===== config.mk =====
export PLATFORM = ihp-sg13g2
export DESIGN_NAME = booth_mult
export DESIGN_NICKNAME = d
export VERILOG_FILES = /design/src/rtl/booth_mult.sv
export SDC_FILE = /design/constraint.sdc
export NUM_CORES = 1
export LEC_CHECK = 0
export ABC_AREA = 1
export BUFFER_PORTS_ARGS = -buffer_cell sg13g2_buf_2
export CORE_MARGIN = 35
export CORE_UTILIZATION = 58
export CTS_CLUSTER_DIAMETER = 150
export CTS_CLUSTER_SIZE = 8
export DETAILED_ROUTE_END_ITERATION = 10
export PLACE_DENSITY = 0.9
export SYNTH_ARGS = -nofsm -noshare
export SYNTH_HDL_FRONTEND = slang
export SYNTH_SLANG_ARGS = --single-unit

===== constraint.sdc =====
create_clock -name clk -period 5.43 [get_ports clk]
set_input_delay 1.086 -clock clk [delete_from_list [all_inputs] [get_ports clk]]
set_output_delay 1.086 -clock clk [all_outputs]
set_load 0.02 [all_outputs]

===== src/rtl/booth_mult.sv =====
// Iterative 32x32 signed radix-2 Booth multiplier: one iteration per clock.
// Latency 32 cycles from the start edge to the HI/LO update. A held request completes only once.
// Dropping the request mid-run aborts it. Results persist until the next multiply completes.
module booth_mult (
    input  logic        clk,
    input  logic        reset,
    input  logic        multOp,
    input  logic [31:0] multiplicand,
    input  logic [31:0] multiplier,
    output logic [31:0] mult_hi,
    output logic [31:0] mult_lo,
    output logic        mult_busy,
    output logic        mult_done
);

    typedef enum logic [1:0] {
        S_IDLE,
        S_BUSY,
        S_DONE,
        S_WAIT
    } state_t;

    state_t      state_q, state_d;
    logic [32:0] m_q, m_d;
    logic [65:0] p_q, p_d;
    logic [4:0]  cnt_q, cnt_d;
    logic [31:0] hi_q, hi_d;
    logic [31:0] lo_q, lo_d;
    logic        busy_q, busy_d;
    logic        done_q, done_d;

    logic [32:0] acc;
    logic [65:0] p_step;

    // 33-bit accumulator keeps subtracting M = -2^31 from overflowing.
    always_comb begin
        acc = p_q[65:33];
        case (p_q[1:0])
            2'b01:   acc = p_q[65:33] + m_q;
            2'b10:   acc = p_q[65:33] - m_q;
            default: acc = p_q[65:33];
        endcase
        p_step = {acc[32], acc, p_q[32:1]};
    end

    always_comb begin
        state_d = state_q;
        m_d     = m_q;
        p_d     = p_q;
        cnt_d   = cnt_q;
        hi_d    = hi_q;
        lo_d    = lo_q;
        busy_d  = busy_q;
        done_d  = 1'b0;
        case (state_q)
            S_IDLE: begin
                if (multOp) begin
                    m_d     = {multiplicand[31], multiplicand};
                    p_d     = {33'b0, multiplier, 1'b0};
                    cnt_d   = 5'd0;
                    busy_d  = 1'b1;
                    state_d = S_BUSY;
                end
            end
            S_BUSY: begin
                // The final iteration completes even if the request drops on that edge.
                if (cnt_q == 5'd31) begin
                    p_d     = p_step;
                    cnt_d   = cnt_q + 5'd1;
                    hi_d    = p_step[64:33];
                    lo_d    = p_step[32:1];
                    busy_d  = 1'b0;
                    done_d  = 1'b1;
                    state_d = S_DONE;
                end else if (!multOp) begin
                    busy_d  = 1'b0;
                    state_d = S_IDLE;
                end else begin
                    p_d   = p_step;
                    cnt_d = cnt_q + 5'd1;
                end
            end
            S_DONE: begin
                state_d = multOp ? S_WAIT : S_IDLE;
            end
            S_WAIT: begin
                if (!multOp) begin
                    state_d = S_IDLE;
                end
            end
            default: begin
                busy_d  = 1'b0;
                state_d = S_IDLE;
            end
        endcase
    end

    always_ff @(posedge clk or posedge reset) begin
        if (reset) begin
            state_q <= S_IDLE;
            m_q     <= '0;
            p_q     <= '0;
            cnt_q   <= '0;
            hi_q    <= '0;
            lo_q    <= '0;
            busy_q  <= 1'b0;
            done_q  <= 1'b0;
        end else begin
            state_q <= state_d;
            m_q     <= m_d;
            p_q     <= p_d;
            cnt_q   <= cnt_d;
            hi_q    <= hi_d;
            lo_q    <= lo_d;
            busy_q  <= busy_d;
            done_q  <= done_d;
        end
    end

    assign mult_hi   = hi_q;
    assign mult_lo   = lo_q;
    assign mult_busy = busy_q;
    assign mult_done = done_q;

endmodule


# Yosys cells after proc, flatten, opt, wreduce, memory -nomap -nowiden
# Cells that the tools add are included.
totals:
  ff_bits: 171
  input_bits: 67
  out_inout_bits: 66
classes:
  n_mux: 20
  n_eq_ne: 9
  add_sub_neg: 3
  n_reduce_logical: 6
ops:
  columns: ["cell", "n"]
  rows:
  - ["66-bit 2-to-1 mux", 3]
  - ["66-bit case mux with 2 select lines", 1]
  - ["33-bit case mux with 2 select lines", 1]
  - ["33-bit adder", 1]
  - ["33-bit subtractor", 1]
  - ["5-bit 2-to-1 mux", 3]
  - ["5-bit case mux with 2 select lines", 1]
  - ["2-bit 2-to-1 mux", 4]
  - ["2-bit case mux with 4 select lines", 1]
  - ["2-bit == test (second input constant)", 3]
  - ["3-bit != test (second input constant)", 2]
  - ["3-bit AND reduction", 2]
  - ["5-bit by 1-bit adder with 5-bit output (second input constant)", 1]
  - ["5-bit == test (second input constant)", 1]
  - ["1-bit 2-to-1 mux", 5]
  - ["2-bit by 1-bit == test with 1-bit output (second input constant)", 2]
  - ["2-bit AND reduction", 2]
  - ["2-bit logical NOT", 1]
  - ["2-bit != test (second input constant)", 1]
  - ["1-bit case mux with 2 select lines", 1]
  - ["2-bit nonzero test", 1]

# Logic depth before layout (Yosys ltp)
# Gate-level depths: netlist of the first run.
depth:
  word_depth: 5
  ltp_mapped: 42

# Worst setup path after synthesis of the first run
# Ideal clock, no wire load.
synth_path:
  path_kind: "register to register"
  start: "register m_q[0]"
  end: "register hi_q[30] (netlist: mult_hi[30])"
  slack_ps: 2426
  n_path_buf: 1
  setup_time_ps: 130
  t_arrival_ps: 2875
  stages_incl_launch_ff: 34
  path_cell_list: "dfrbpq_1 > buf_8 > nor2_2 > nand3_1 > nor2_2 > nand3_1 > nand2b_2 > nand2b_2 > nor2_2 > nand4_1 > nor2_2 > inv_2 > nor3_2 > nand2b_2 > nor2_2 > nand3_1 > nand3b_1 > nor2_2 > nand2_2 > nor4_2 > nor2_2 > xnor2_1 > inv_1 > nor2_1 > nand2b_1 > nor2_2 > nand2_2 > nand3_1 > nand2_2 > nand2b_1 > and2_1 > o21ai_1 > nand3_1 > o21ai_1"
synth_between:
  elab_chain_len: 2
synth_lines:
  columns: ["item", "line_no", "source"]
  rows:
  - ["start: declaration", "24", "logic [32:0] m_q, m_d;"]
  - ["start signal: assignment", "110", "m_q <= m_d;"]
  - ["33-bit subtractor or 33-bit adder (tied branches)", "40, 39", null]
  - ["33-bit case mux with 2 select lines *", "38", "case (p_q[1:0])"]
  - ["end signal: assignment", "113", "hi_q <= hi_d;"]
  - ["end: declaration", "27", "logic [31:0] hi_q, hi_d;"]
# Every way passes the cells marked *; elsewhere a longest branch is shown, timed or not.
# A chain may end at the register's enable or synchronous reset.

# Worst setup path after layout of the first run
layout_path:
  start: "register m_q[0]"
  end: "register p_q[64]"
layout_between:
  elab_chain_len: 5
layout_lines:
  columns: ["item", "line_no", "source"]
  rows:
  - ["33-bit subtractor or 33-bit adder (tied branches)", "40, 39", null]
  - ["33-bit case mux with 2 select lines *", "38", null]
  - ["66-bit 2-to-1 mux", "75", "end else if (!multOp) begin"]
  - ["66-bit 2-to-1 mux *", "67", "if (cnt_q == 5'd31) begin"]
  - ["66-bit case mux with 2 select lines *", "55", "case (state_q)"]
  - ["end signal: assignment", "111", "p_q <= p_d;"]
  - ["end: declaration", "25", "logic [65:0] p_q, p_d;"]
# Every way passes the cells marked *; elsewhere a longest branch is shown, timed or not. The select of a mux whose other input is x is not followed.

==> results of run 1 <==
[cells in the final DEF, fill, tap and decap left out, drive strengths merged, types with 4 or more instances in the layout]
cell type | netlist | layout
a21oi | 103 | 103
and2 | 5 | 5
buf | 51 | 278
dfrbpq | 170 | 170
inv | 139 | 149
mux2 | 8 | 8
nand2 | 251 | 251
nand2b | 29 | 29
nand3 | 33 | 33
nand3b | 4 | 4
nand4 | 4 | 4
nor2 | 156 | 156
nor2b | 13 | 13
nor3 | 4 | 4
o21ai | 149 | 149
xnor2 | 40 | 40
xor2 | 4 | 4
[per-stage QoR]
step / std cells / utilization / cell area, um^2 / setup WS (ns) / hold WS, ns
finish: 1413 / 0.702 / 19700 / 1.89 / 0.286
detailed placement: 1354 / 0.646 / 18200 / 1.98 / 0.276
global route: 1413 / 0.702 / 19700 / 1.47 / 0.298
CTS: 1413 / 0.702 / 19700 / 1.90 / 0.288
floorplan: 1176 / - / 16700 / 1.25 / 0.260
global placement: 1354 / 0.646 / 18200 / 2.13 / 0.272
[worst min-delay path, cell delays in order, from the launching register on]
cell	delay [ns]
dfrbpq_1	0.17
a21oi_1	0.05
nor2b_1	0.03
[registers in the layout, summed over array words and instances (netlist names)]
signal	count
p_q	65
m_q	32
mult_hi	32
mult_lo	32
cnt_q	5
state_q	2
mult_busy	1
mult_done	1
[power groups by stage]
| stage | sequential [W] | combinational [W] | clock, W |
|---|---|---|---|
| 6_report | 0.00191 | 0.000734 | 0.00130 |
| 5_1_grt | 0.00192 | 0.000822 | 0.00136 |
| 4_1_cts | 0.00191 | 0.000726 | 0.00130 |
| 3_5_place_dp | 0.00192 | 0.000717 | 0 |
| 3_3_place_gp | 0.00192 | 0.000688 | 0 |
| 2_1_floorplan | 0.00192 | 0.000560 | 0 |
[cell type report]
type,instances,area [um^2]
Fill cell,1337,8380
Clock inverter,10,54.4
Timing Repair Buffer,229,1900
Multi-Input combinational cell,816,7170
Sequential cell,170,8330
Inverter,139,767
Clock buffer,49,1500
[routing by layer]
layer,track usage,vias to the layer above
Metal1,-,4341
Metal2,0.203,3720
Metal3,0.121,253
Metal4,0,0
Metal5,0,-
[worst max-delay path by stage]
stage | start | end | slack [ns] | cells past startpoint
floorplan | reset | cnt_q[0] | 1.25 | 1
global placement | m_q[0] | mult_hi[30] | 2.13 | 32
detailed placement | m_q[0] | p_q[64] | 1.98 | 34
CTS | m_q[0] | p_q[64] | 1.90 | 34
global route | p_q[0] | mult_hi[31] | 1.47 | 42
finish | m_q[0] | p_q[64] | 1.89 | 34
[logic make-up after synthesis]
| family | Yosys count |
|---|---|
| xor gates and xnor gates | 44 |
| muxes | 8 |
| buffers and inverters | 190 |
| AOI/OAI and AO/OA | 258 |
| DFF | 170 |
| and+or+nand+nor | 506 |
==> summary.txt, run 1 <==
Run status
  – Status: finished, violations left
  – Violated checks: max-fanout violations

Floorplanning
  – Core area: 28,100 um^2
  – Top-Level Pins: approximately 130
  – Full die area: about 57,000 um^2
  – Well Taps: 0
  – Row cnt: 44
  – Chip width: 239 um
  – Initial core utilization: 0.593
  – Die Span Y: between 200 and 250 um

Setup path
  – Slowest-stage cell, CP: dfrbpq_1
  – WP data required: approximately 5.7 ns
  – Crit start category: flip-flop
  – Reg-to-reg startpoint: m_q[0]
  – Arr. time, crit path: approximately 3.8 ns
  – Critical path's largest stage delay: between 0.2 and 0.25 ns
  – Flop2flop setup slack: 1.89 ns
  – Top cell by count, worst path: nor2_2
  – Worst path top cell family by delay: simple AND/OR/NAND/NOR gates
  – Reg-to-reg endpoint: p_q[64]
  – CP Buf/Inv Count: 1
  – Critical path type: reg -> reg
  – Reg2reg path depth: 34
  – CP Max Fanout: 6
  – Critical path endpoint category: flip-flop

Power
  – Pint: about 0.003 W
  – PwrDens: 200 nW/um^2
  – Pwr Total: slightly below 0.004 W
  – LEAKAGE: 654 nW
  – Peak supply drop: 0.00258 V
  – Clock power share: 0.329
  – Sequential Power Share: 0.485
  – Switching share of power: 0.237
  – Sw power: a little over 0.0009 W
  – Combinational Power Share: 0.186

CTS
  – Hold-fix buffers, CTS: 0
  – Worst-skew pair later-pin latency: between 0.3 and 0.4 ns
  – CTS tree: built
  – CTS Buf Count: 49
  – Clock Tree Root: buf_8
  – Cts repair resizes: 0
  – Sink Count: 170
  – H-tree levels: 5
  – Post-CTS setup buffers: 0
  – Clock transition at path regs: approximately 0.03 ns
  – Clock buffer depth: 3

Yosys
  – Post-synthesis sequential area ratio: 0.500
  – Combinational family with the most area after synthesis: simple AND/OR/NAND/NOR gates
  – Top-count cell post-synth: nand2_1
  – Warnings from Yosys: 1
  – #FFs+latches synth: 170
  – Synth Cell Area: about 17,000 um^2
  – Post-synth top area share: 0.500
  – Syn_area_per_cell: between 10 and 15 um^2
  – Synth unique cells: 33
  – Post-synth top cells: 241 x nand2_1, 170 x dfrbpq_1, 149 x o21ai_1, 143 x nor2_1, 135 x inv_1
  – XOR/XNOR share of the synthesized area: 0.0383
  – Post-synthesis mux area share: 0.00871
  – Post-synthesis simple-gate area fraction: 0.241
  – Complex-gate fraction of the synthesized area: 0.142
  – Dominant cell type by area after synthesis: dfrbpq_1
  – Gate Count Post-Synth: 1,176
  – Syn_nets: 1,243
  – Ys flop type: dfrbpq_1
  – Area contributors post-synth: dfrbpq_1 50%, nand2_1 10%, o21ai_1 8.1%, nor2_1 6.2%, a21oi_1 5.6%

Layout
  – Area Overhead vs Synth: 18.4%
  – Share of cells above drive strength 1: 0.153
  – Antenna cells: 0
  – Final #Nets: ~1.5k

GRT
  – Number of global-route vias before repair: around 8.2k
  – Overflow after GRT: 0
  – First-pass GRT wire length: 54.0 mm
  – Initial antenna violation count: 0
  – Largest net degree at the start of global routing: 17
  – Total track usage: 0.0788

Min path
  – Hold path cells: 2
  – HP Class: reg -> reg
  – HP Start: cnt_q[3]
  – WHS Endpoint: cnt_q[3]

Detailed routing
  – # DRC: 0
  – Antenna Violating Nets Remaining: 0
  – DR WL Metal3: approximately 15 mm
  – Total routed wirelength: approximately 35 mm
  – Routed Metal2 length: 18.6 mm
  – Metal4 WL: about 1.2 mm
  – Drt wl/cell: approximately 24 um
  – Pre-antenna DRT Iters: 4
  – 1st-iter DRT viols: between 400 and 500
  – Via count: approximately 8.3k
  – DR top layer: Metal4
  – Via-to-Cell Ratio: slightly below 6

Place
  – Detailed placement HPWL: ~27 mm
  – GP Congestion: approximately 0.55
  – Port bufs: 132

STA
  – Least-Margin Pin Slew: roughly 0.46 ns
  – Setup Total Neg Slack: 0 ns
  – Max-fanout violation count: 1
  – Setup Viol. Count Final: 0
  – Fin. max-slew vios: 0
  – Final hold vios: 0
  – Min Tclk post-route: 3.54 ns
  – Slew HR: 0.816
  – RSZ-0062 raised after global routing: false
  – Achievable Freq: between 200 and 300 MHz
  – Tcrit/Tclk final: 0.651
  – Clock Skew: slightly above 0.009 ns

Flow run
  – Max-cap check violation count: 0
No activity file was read; power rests on OpenSTA's default activity.
==> run 2: changes to the inputs <==
Settings changed: CORE_UTILIZATION 58 to 53, PLACE_DENSITY 0.9 to 0.87.
Clock period 5.43 ns to 3.2 ns, I/O delays scaled along.
==> run 2 against run 1 <==
  * The flow finishes with violations (max-fanout violations, negative setup slack)
  * Clock power grew 70%
  * Critical path depth grew 3
  * Die area grew 6.6%
  * Sequential power grew 70%
  * Cell count grew 7.4%
  * Count of clock-buffer cells in the layout is the same
  * Combinational power grew 110%
  * Critical path type unchanged
  * Critical endpoint is now mult_hi[30]
  * Largest cell class unchanged
  * Largest power group unchanged
==> summary.txt, run 2 (synthesis results as in run 1) <==
Place
  – Post-DP Area: 18,300 um^2 (was 18,200 um^2)
  – Port bufs: 132 (unchanged)
  – Setup WS pre-CTS: -0.194 ns (was 1.98 ns)
  – Post-Place Cells: 1,365 (was 1,354)
  – GP Congestion: 0.524 (was 0.548)
  – Detailed placement HPWL: 27.3 mm (was 27.0 mm)

Detailed routing
  – Antenna Violating Nets Remaining: 0 (unchanged)
  – # DRC: 0 (unchanged)
  – Total routed wirelength: 37.5 mm (was 34.5 mm)
  – 1st-iter DRT viols: 629 (was 467)
  – Via count: 8,936 (was 8,314)
  – Via-to-Cell Ratio: 5.89 (was 5.88)
  – Pre-antenna DRT Iters: 5 (was 4)
  – Drt wl/cell: 24.7 um (was 24.4 um)

Floorplanning
  – Row cnt: 46 (was 44)
  – Core area: 30,800 um^2 (was 28,100 um^2)
  – Chip width: 247 um (was 239 um)
  – Top-Level Pins: 133 (unchanged)
  – Die Span Y: 247 um (was 239 um)
  – Full die area: 61,100 um^2 (was 57,300 um^2)
  – Well Taps: 0 (unchanged)
  – Initial core utilization: 0.541 (was 0.593)

Setup path
  – Flop2flop setup slack: -0.18 ns (was 1.89 ns)
  – Reg-to-reg startpoint: m_q[1] (was m_q[0])
  – Reg-to-reg endpoint: mult_hi[30] (was p_q[64])
  – Arr. time, crit path: 3.61 ns (was 3.78 ns)
  – CP Buf/Inv Count: 5 (was 1)
  – Critical path endpoint category: flip-flop (unchanged)
  – Slowest-stage cell, CP: dfrbpq_2 (was dfrbpq_1)
  – Worst path top cell family by delay: simple AND/OR/NAND/NOR gates (unchanged)
  – Reg2reg path depth: 37 (was 34)
  – Top cell by count, worst path: nor2_2 (unchanged)
  – Critical path type: reg -> reg (unchanged)
  – Critical path's largest stage delay: 0.18 ns (was 0.22 ns)
  – CP Max Fanout: 3 (was 6)
  – Crit start category: flip-flop (unchanged)
  – CP Launch Point: m_q[1] (was m_q[0])
  – WP data required: 3.43 ns (was 5.68 ns)

Min path
  – WHS Endpoint: cnt_q[3] (unchanged)
  – HP Class: reg -> reg (unchanged)
  – HP Start: cnt_q[3] (unchanged)
  – Hold path cells: 2 (unchanged)

Layout
  – Final #Nets: 1,577 (was 1,472)
  – Design area: 20,700 um^2 (was 19,700 um^2)
  – Area Overhead vs Synth: 24.6% (was 18.4%)
  – Commonest non-fill, non-tap cell in the layout: nand2_1 (unchanged)
  – Antenna cells: 0 (unchanged)
  – Share of cells above drive strength 1: 0.190 (was 0.153)
  – Final Non-Filler Cells: 1,518 (was 1,413)
  – Largest register FFs: 65 (unchanged)
  – Commonest non-fill, non-tap cells in the layout: 210 x nand2_1, 190 x buf_1, 168 x dfrbpq_1, 149 x o21ai_1, 143 x buf_2 (was 241 x nand2_1, 170 x dfrbpq_1, 149 x o21ai_1, 145 x inv_1, 143 x nor2_1)
  – Reg with most FFs: p_q (unchanged)
  – Core Util, Final: 0.674 (was 0.702)

Power
  – LEAKAGE: 784 nW (was 654 nW)
  – Peak supply drop: 0.0192 V (was 0.00258 V)
  – PwrDens: 337 nW/um^2 (was 200 nW/um^2)

STA
  – Achievable Freq: 296 MHz (was 283 MHz)
  – Setup Total Neg Slack: -0.807 ns (was 0 ns)
  – Max-fanout violation count: 1 (unchanged)
  – Clock Skew: 0.00984 ns (was 0.00931 ns)
  – Final setup margin: -0.177 ns (was 1.89 ns)
  – Tcrit/Tclk final: 1.06 (was 0.651)
  – Least-Margin Pin Slew: 0.240 ns (was 0.460 ns)
  – Setup Viol. Count Final: 9 (was 0)
  – Final hold vios: 0 (unchanged)
  – Slew HR: 0.904 (was 0.816)
  – RSZ-0062 raised after global routing: true (was false)
  – Fin. max-slew vios: 0 (unchanged)
  – Min Tclk post-route: 3.38 ns (was 3.54 ns)

CTS
  – Sink Count: 170 (unchanged)
  – Clock Tree Root: buf_8 (unchanged)
  – CTS tree: built (unchanged)
  – CTS Buf Count: 49 (unchanged)
  – H-tree levels: 5 (unchanged)
  – Clock buffer depth: 3 (unchanged)
  – Clock transition at path regs: 0.03 ns (about the same)
  – Worst-skew pair later-pin latency: 0.37 ns (about the same)

GRT
  – Total track usage: 0.0767 (was 0.0788)
  – Initial antenna violation count: 0 (unchanged)
  – Number of global-route vias before repair: 8,404 (was 8,242)
  – Largest net degree at the start of global routing: 17 (unchanged)
  – Overflow after GRT: 0 (unchanged)
  – First-pass GRT wire length: 55.6 mm (was 54.0 mm)

Flow run
  – Max-cap check violation count: 0 (unchanged)

Run status
  – Violated checks: max-fanout violations, negative setup slack (was max-fanout violations)
  – Status: finished, violations left (unchanged)
run 2: changes by cell type in the layout (fill, tap and decap cells not counted), moves of 2 or more:
cell,change
a21oi_1,-9
a21oi_2,+9
buf_1,+93
buf_2,+11
dfrbpq_1,-2
dfrbpq_2,+2
inv_1,-4
inv_2,+4
nand2_1,-31
nand2_2,+31
nor2_1,-13
nor2_2,+13
run 2: final cells by class:
class                      count  area (um^2)
clock inverter                10         54.4
clock buffer                  49         1500
sequential                   170         8330
multi-input combinational    816         7380
timing repair buffer         334         2700
inverter                     139          775
fill                        1425        10000
run 2: power breakdown:
group / total, W / internal [W] / switching [W]
sequential: 0.00325 / 0.00314 / 0.000102
clock: 0.00221 / 0.00149 / 0.000717
combinational: 0.00153 / 0.000609 / 0.000922
run 2: timing repair:
item                                   CTS  global route
setup buffers                           53            54
setup endpoints to repair                6            22
pin swaps                               23            34
resized for setup                       16            51
hold buffers                             0             0
gates cloned                             0             0
endpoints found under the hold margin    0             0
run 2: metal layers:
layer	GRT usage	wire, um	vias to the layer above	part of all wire
Metal5	0	18	-	0.00048
Metal4	0.00236	2000	2	0.053
Metal1	-	-	4547	-
Metal3	0.116	15200	342	0.41
Metal2	0.197	20200	4045	0.54
run 2: worst max path at each step:
stage                  endpoint  depth (start not counted)
global route        mult_hi[30]                         33
detailed placement  mult_hi[30]                         32
finish              mult_hi[30]                         37
floorplan           mult_hi[30]                         33
global placement    mult_hi[30]                         32
CTS                 mult_hi[30]                         32
run 2: through the flow:
step           hold slack [ns]  power [W]
5_1_grt                  0.297    0.00727
3_5_place_dp             0.275    0.00448
4_1_cts                  0.281    0.00677
6_report                 0.282    0.00699
3_3_place_gp             0.269    0.00443
2_1_floorplan            0.260    0.00419
run 2: worst min-delay path: cells and delay by family (launching register included):
family / cells / cell delay (ns)
simple gates: 1 / 0.03
flops: 1 / 0.17
compound gates: 1 / 0.04
==> run 3: changes to the inputs <==
Settings changed: GPL_TIMING_DRIVEN from default to 0.
==> run 3 against run 2 <==
  * Worst setup slack got worse by 0.26 ns
  * Largest cell class unchanged
  * The run still ends with max-fanout violations, negative setup slack unresolved
  * First-iteration DRC count is 24% higher
  * Largest power group unchanged
  * Flip-flop and latch count stayed put
==> summary.txt, run 3 (synthesis results as in run 1) <==
Layout
  – Share of cells above drive strength 1: 0.199 (was 0.190)
  – Final #Nets: 1,599 (was 1,577)
  – Area Overhead vs Synth: 26.0% (was 24.6%)
  – Antenna cells: 0 (unchanged)
  – Design area: 21,000 um^2 (was 20,700 um^2)
  – Commonest non-fill, non-tap cells in the layout: 211 x buf_1, 209 x nand2_1, 168 x dfrbpq_1, 149 x o21ai_1, 144 x buf_2 (was 210 x nand2_1, 190 x buf_1, 168 x dfrbpq_1, 149 x o21ai_1, 143 x buf_2)
  – FILL cells: 1,351 (was 1,425)
  – Largest register FFs: 65 (unchanged)
  – Commonest non-fill, non-tap cell in the layout: buf_1 (was nand2_1)
  – Reg with most FFs: p_q (unchanged)

Detailed routing
  – 1st-iter DRT viols: 781 (was 629)
  – Total routed wirelength: 43.5 mm (was 37.5 mm)
  – Metal4 WL: 3.85 mm (was 2.00 mm)
  – Pre-antenna DRT Iters: 4 (was 5)
  – Drt wl/cell: 28.2 um (was 24.7 um)
  – Routed Metal2 length: 22.0 mm (was 20.2 mm)
  – Via-to-Cell Ratio: 6.24 (was 5.89)
  – Via count: 9,608 (was 8,936)
  – DR WL Metal3: 17.5 mm (was 15.2 mm)
  – # DRC: 0 (unchanged)
  – Antenna Violating Nets Remaining: 0 (unchanged)

Floorplanning
  – Well Taps: 0 (unchanged)
  – Full die area: 61,100 um^2 (unchanged)
  – Initial core utilization: 0.541 (unchanged)
  – Chip width: 247 um (unchanged)
  – Row cnt: 46 (unchanged)
  – Top-Level Pins: 133 (unchanged)
  – Die Span Y: 247 um (unchanged)
  – Core area: 30,800 um^2 (unchanged)

STA
  – Max-fanout violation count: 1 (unchanged)
  – Least-Margin Pin Slew: 0.403 ns (was 0.240 ns)
  – Min Tclk post-route: 3.64 ns (was 3.38 ns)
  – Setup Viol. Count Final: 18 (was 9)
  – Slew HR: 0.839 (was 0.904)
  – Clock Skew: 0.0140 ns (was 0.00984 ns)
  – Final setup margin: -0.438 ns (was -0.177 ns)
  – Final hold vios: 0 (unchanged)
  – RSZ-0062 raised after global routing: true (unchanged)
  – Setup Total Neg Slack: -4.76 ns (was -0.807 ns)
  – Achievable Freq: 275 MHz (was 296 MHz)
  – Fin. max-slew vios: 0 (unchanged)
  – Tcrit/Tclk final: 1.14 (was 1.06)

CTS
  – Sink Count: 170 (unchanged)
  – Clock transition at path regs: 0.03 ns (about the same)
  – Clock Tree Root: buf_8 (unchanged)
  – Hold-fix buffers, CTS: 0 (unchanged)
  – CTS Buf Count: 49 (unchanged)
  – Clock buffer depth: 3 (unchanged)
  – CTS tree: built (unchanged)
  – Worst-skew pair later-pin latency: 0.38 ns (was 0.37 ns)
  – H-tree levels: 5 (unchanged)

GRT
  – Total track usage: 0.0888 (was 0.0767)
  – GRT Metal3 Usage: 0.130 (was 0.116)
  – Largest net degree at the start of global routing: 17 (unchanged)
  – Grt peak-use layer: Metal2 (unchanged)
  – Grt Metal2 use: 0.229 (was 0.197)
  – GR Util Metal4: 0.00549 (was 0.00236)
  – Overflow after GRT: 0 (unchanged)
  – First-pass GRT wire length: 63.3 mm (was 55.6 mm)
  – Number of global-route vias before repair: 9,021 (was 8,404)
  – Initial antenna violation count: 0 (unchanged)

Power
  – Pint: 0.00523 W (was 0.00524 W)
  – Combinational Power Share: 0.223 (was 0.219)
  – Sequential Power Share: 0.462 (was 0.465)
  – Sw power: 0.00179 W (was 0.00174 W)
  – PwrDens: 335 nW/um^2 (was 337 nW/um^2)
  – LEAKAGE: 788 nW (was 784 nW)
  – Peak supply drop: 0.00653 V (was 0.0192 V)
  – Switching share of power: 0.255 (was 0.249)
  – Clock power share: 0.315 (was 0.316)

Setup path
  – WP data required: 3.46 ns (was 3.43 ns)
  – Reg-to-reg endpoint: mult_hi[29] (was mult_hi[30])
  – Arr. time, crit path: 3.90 ns (was 3.61 ns)
  – Crit start category: flip-flop (unchanged)
  – Slowest-stage cell, CP: xnor2_1 (was dfrbpq_2)
  – Critical path endpoint category: flip-flop (unchanged)
  – Reg2reg path depth: 38 (was 37)
  – Critical path's largest stage delay: 0.20 ns (was 0.18 ns)
  – CP endpoint: mult_hi[29] (was mult_hi[30])
  – Critical path type: reg -> reg (unchanged)
  – CP Max Fanout: 3 (unchanged)
  – CP Launch Point: m_q[1] (unchanged)
  – Flop2flop setup slack: -0.44 ns (was -0.18 ns)
  – Top cell by count, worst path: nand2_2 (was nor2_2)
  – Reg-to-reg startpoint: m_q[1] (unchanged)

Flow run
  – Max-cap check violation count: 0 (unchanged)

Place
  – Setup WS pre-CTS: -0.411 ns (was -0.194 ns)
  – GP Congestion: 0.522 (was 0.524)
  – Detailed placement HPWL: 31.2 mm (was 27.3 mm)
  – Port bufs: 132 (unchanged)
  – Post-DP Area: 18,400 um^2 (was 18,300 um^2)

Run status
  – Violated checks: max-fanout violations, negative setup slack (unchanged)
  – Status: finished, violations left (unchanged)

Min path
  – HP Class: reg -> reg (unchanged)
==> run 3: per-stage QoR <==
stage / util / instances / total power (W) / hold WS (ns)
2_1_floorplan: - / 1176 / 0.00419 / 0.260
4_1_cts: 0.668 / 1521 / 0.00678 / 0.289
3_3_place_gp: 0.580 / 1308 / 0.00442 / 0.269
3_5_place_dp: 0.598 / 1386 / 0.00450 / 0.280
5_1_grt: 0.681 / 1540 / 0.00727 / 0.301
6_report: 0.681 / 1540 / 0.00702 / 0.289
==> run 3: metal layers <==
metal	share of wire	vias to the layer above
Metal1	-	4604
Metal2	0.51	4416
Metal3	0.40	578
Metal4	0.089	10
Metal5	0.0024	-
==> run 3: timing repair <==
item | CTS | global route
hold endpoints to repair | 0 | 0
endpoints found under the setup margin | 17 | 28
pin swaps | 26 | 53
resized for setup | 15 | 70
setup buffers | 78 | 56
==> run 3: worst min-delay path by stage <==
stage,to,from,cells after the start
floorplan,cnt_q[3],cnt_q[3],2
global placement,cnt_q[3],cnt_q[3],2
finish,mult_lo[12],mult_lo[12],2
global route,mult_lo[20],mult_lo[20],2
detailed placement,mult_lo[0],mult_lo[0],2
CTS,cnt_q[3],cnt_q[3],2
==> run 3: final cells by class <==
class                   instances  area, um^2  area share
clock inverters                10        54.4     0.00259
flip-flops and latches        170        8330       0.397
repair buffers                306        2490       0.119
multi-input cells             816        7450       0.355
inverters                     139         780      0.0372
clock buffers                  49        1500      0.0717
plain buffers                  50         372      0.0177
==> run 3: critical path, delay by kind of cell, from the launching register on <==
kind	cells	cell delay, ns
compound gates	2	0.28
xor+xnor	1	0.20
buf+inv	6	0.43
flops	1	0.18
simple gates	29	2.41
==> run 3: power groups by stage <==
stage	combinational (W)	clock [W]	sequential, W
detailed placement	0.00124	0	0.00326
floorplan	0.000951	0	0.00324
global placement	0.00116	0	0.00326
CTS	0.00133	0.00221	0.00324
global route	0.00171	0.00231	0.00326
finish	0.00157	0.00221	0.00324
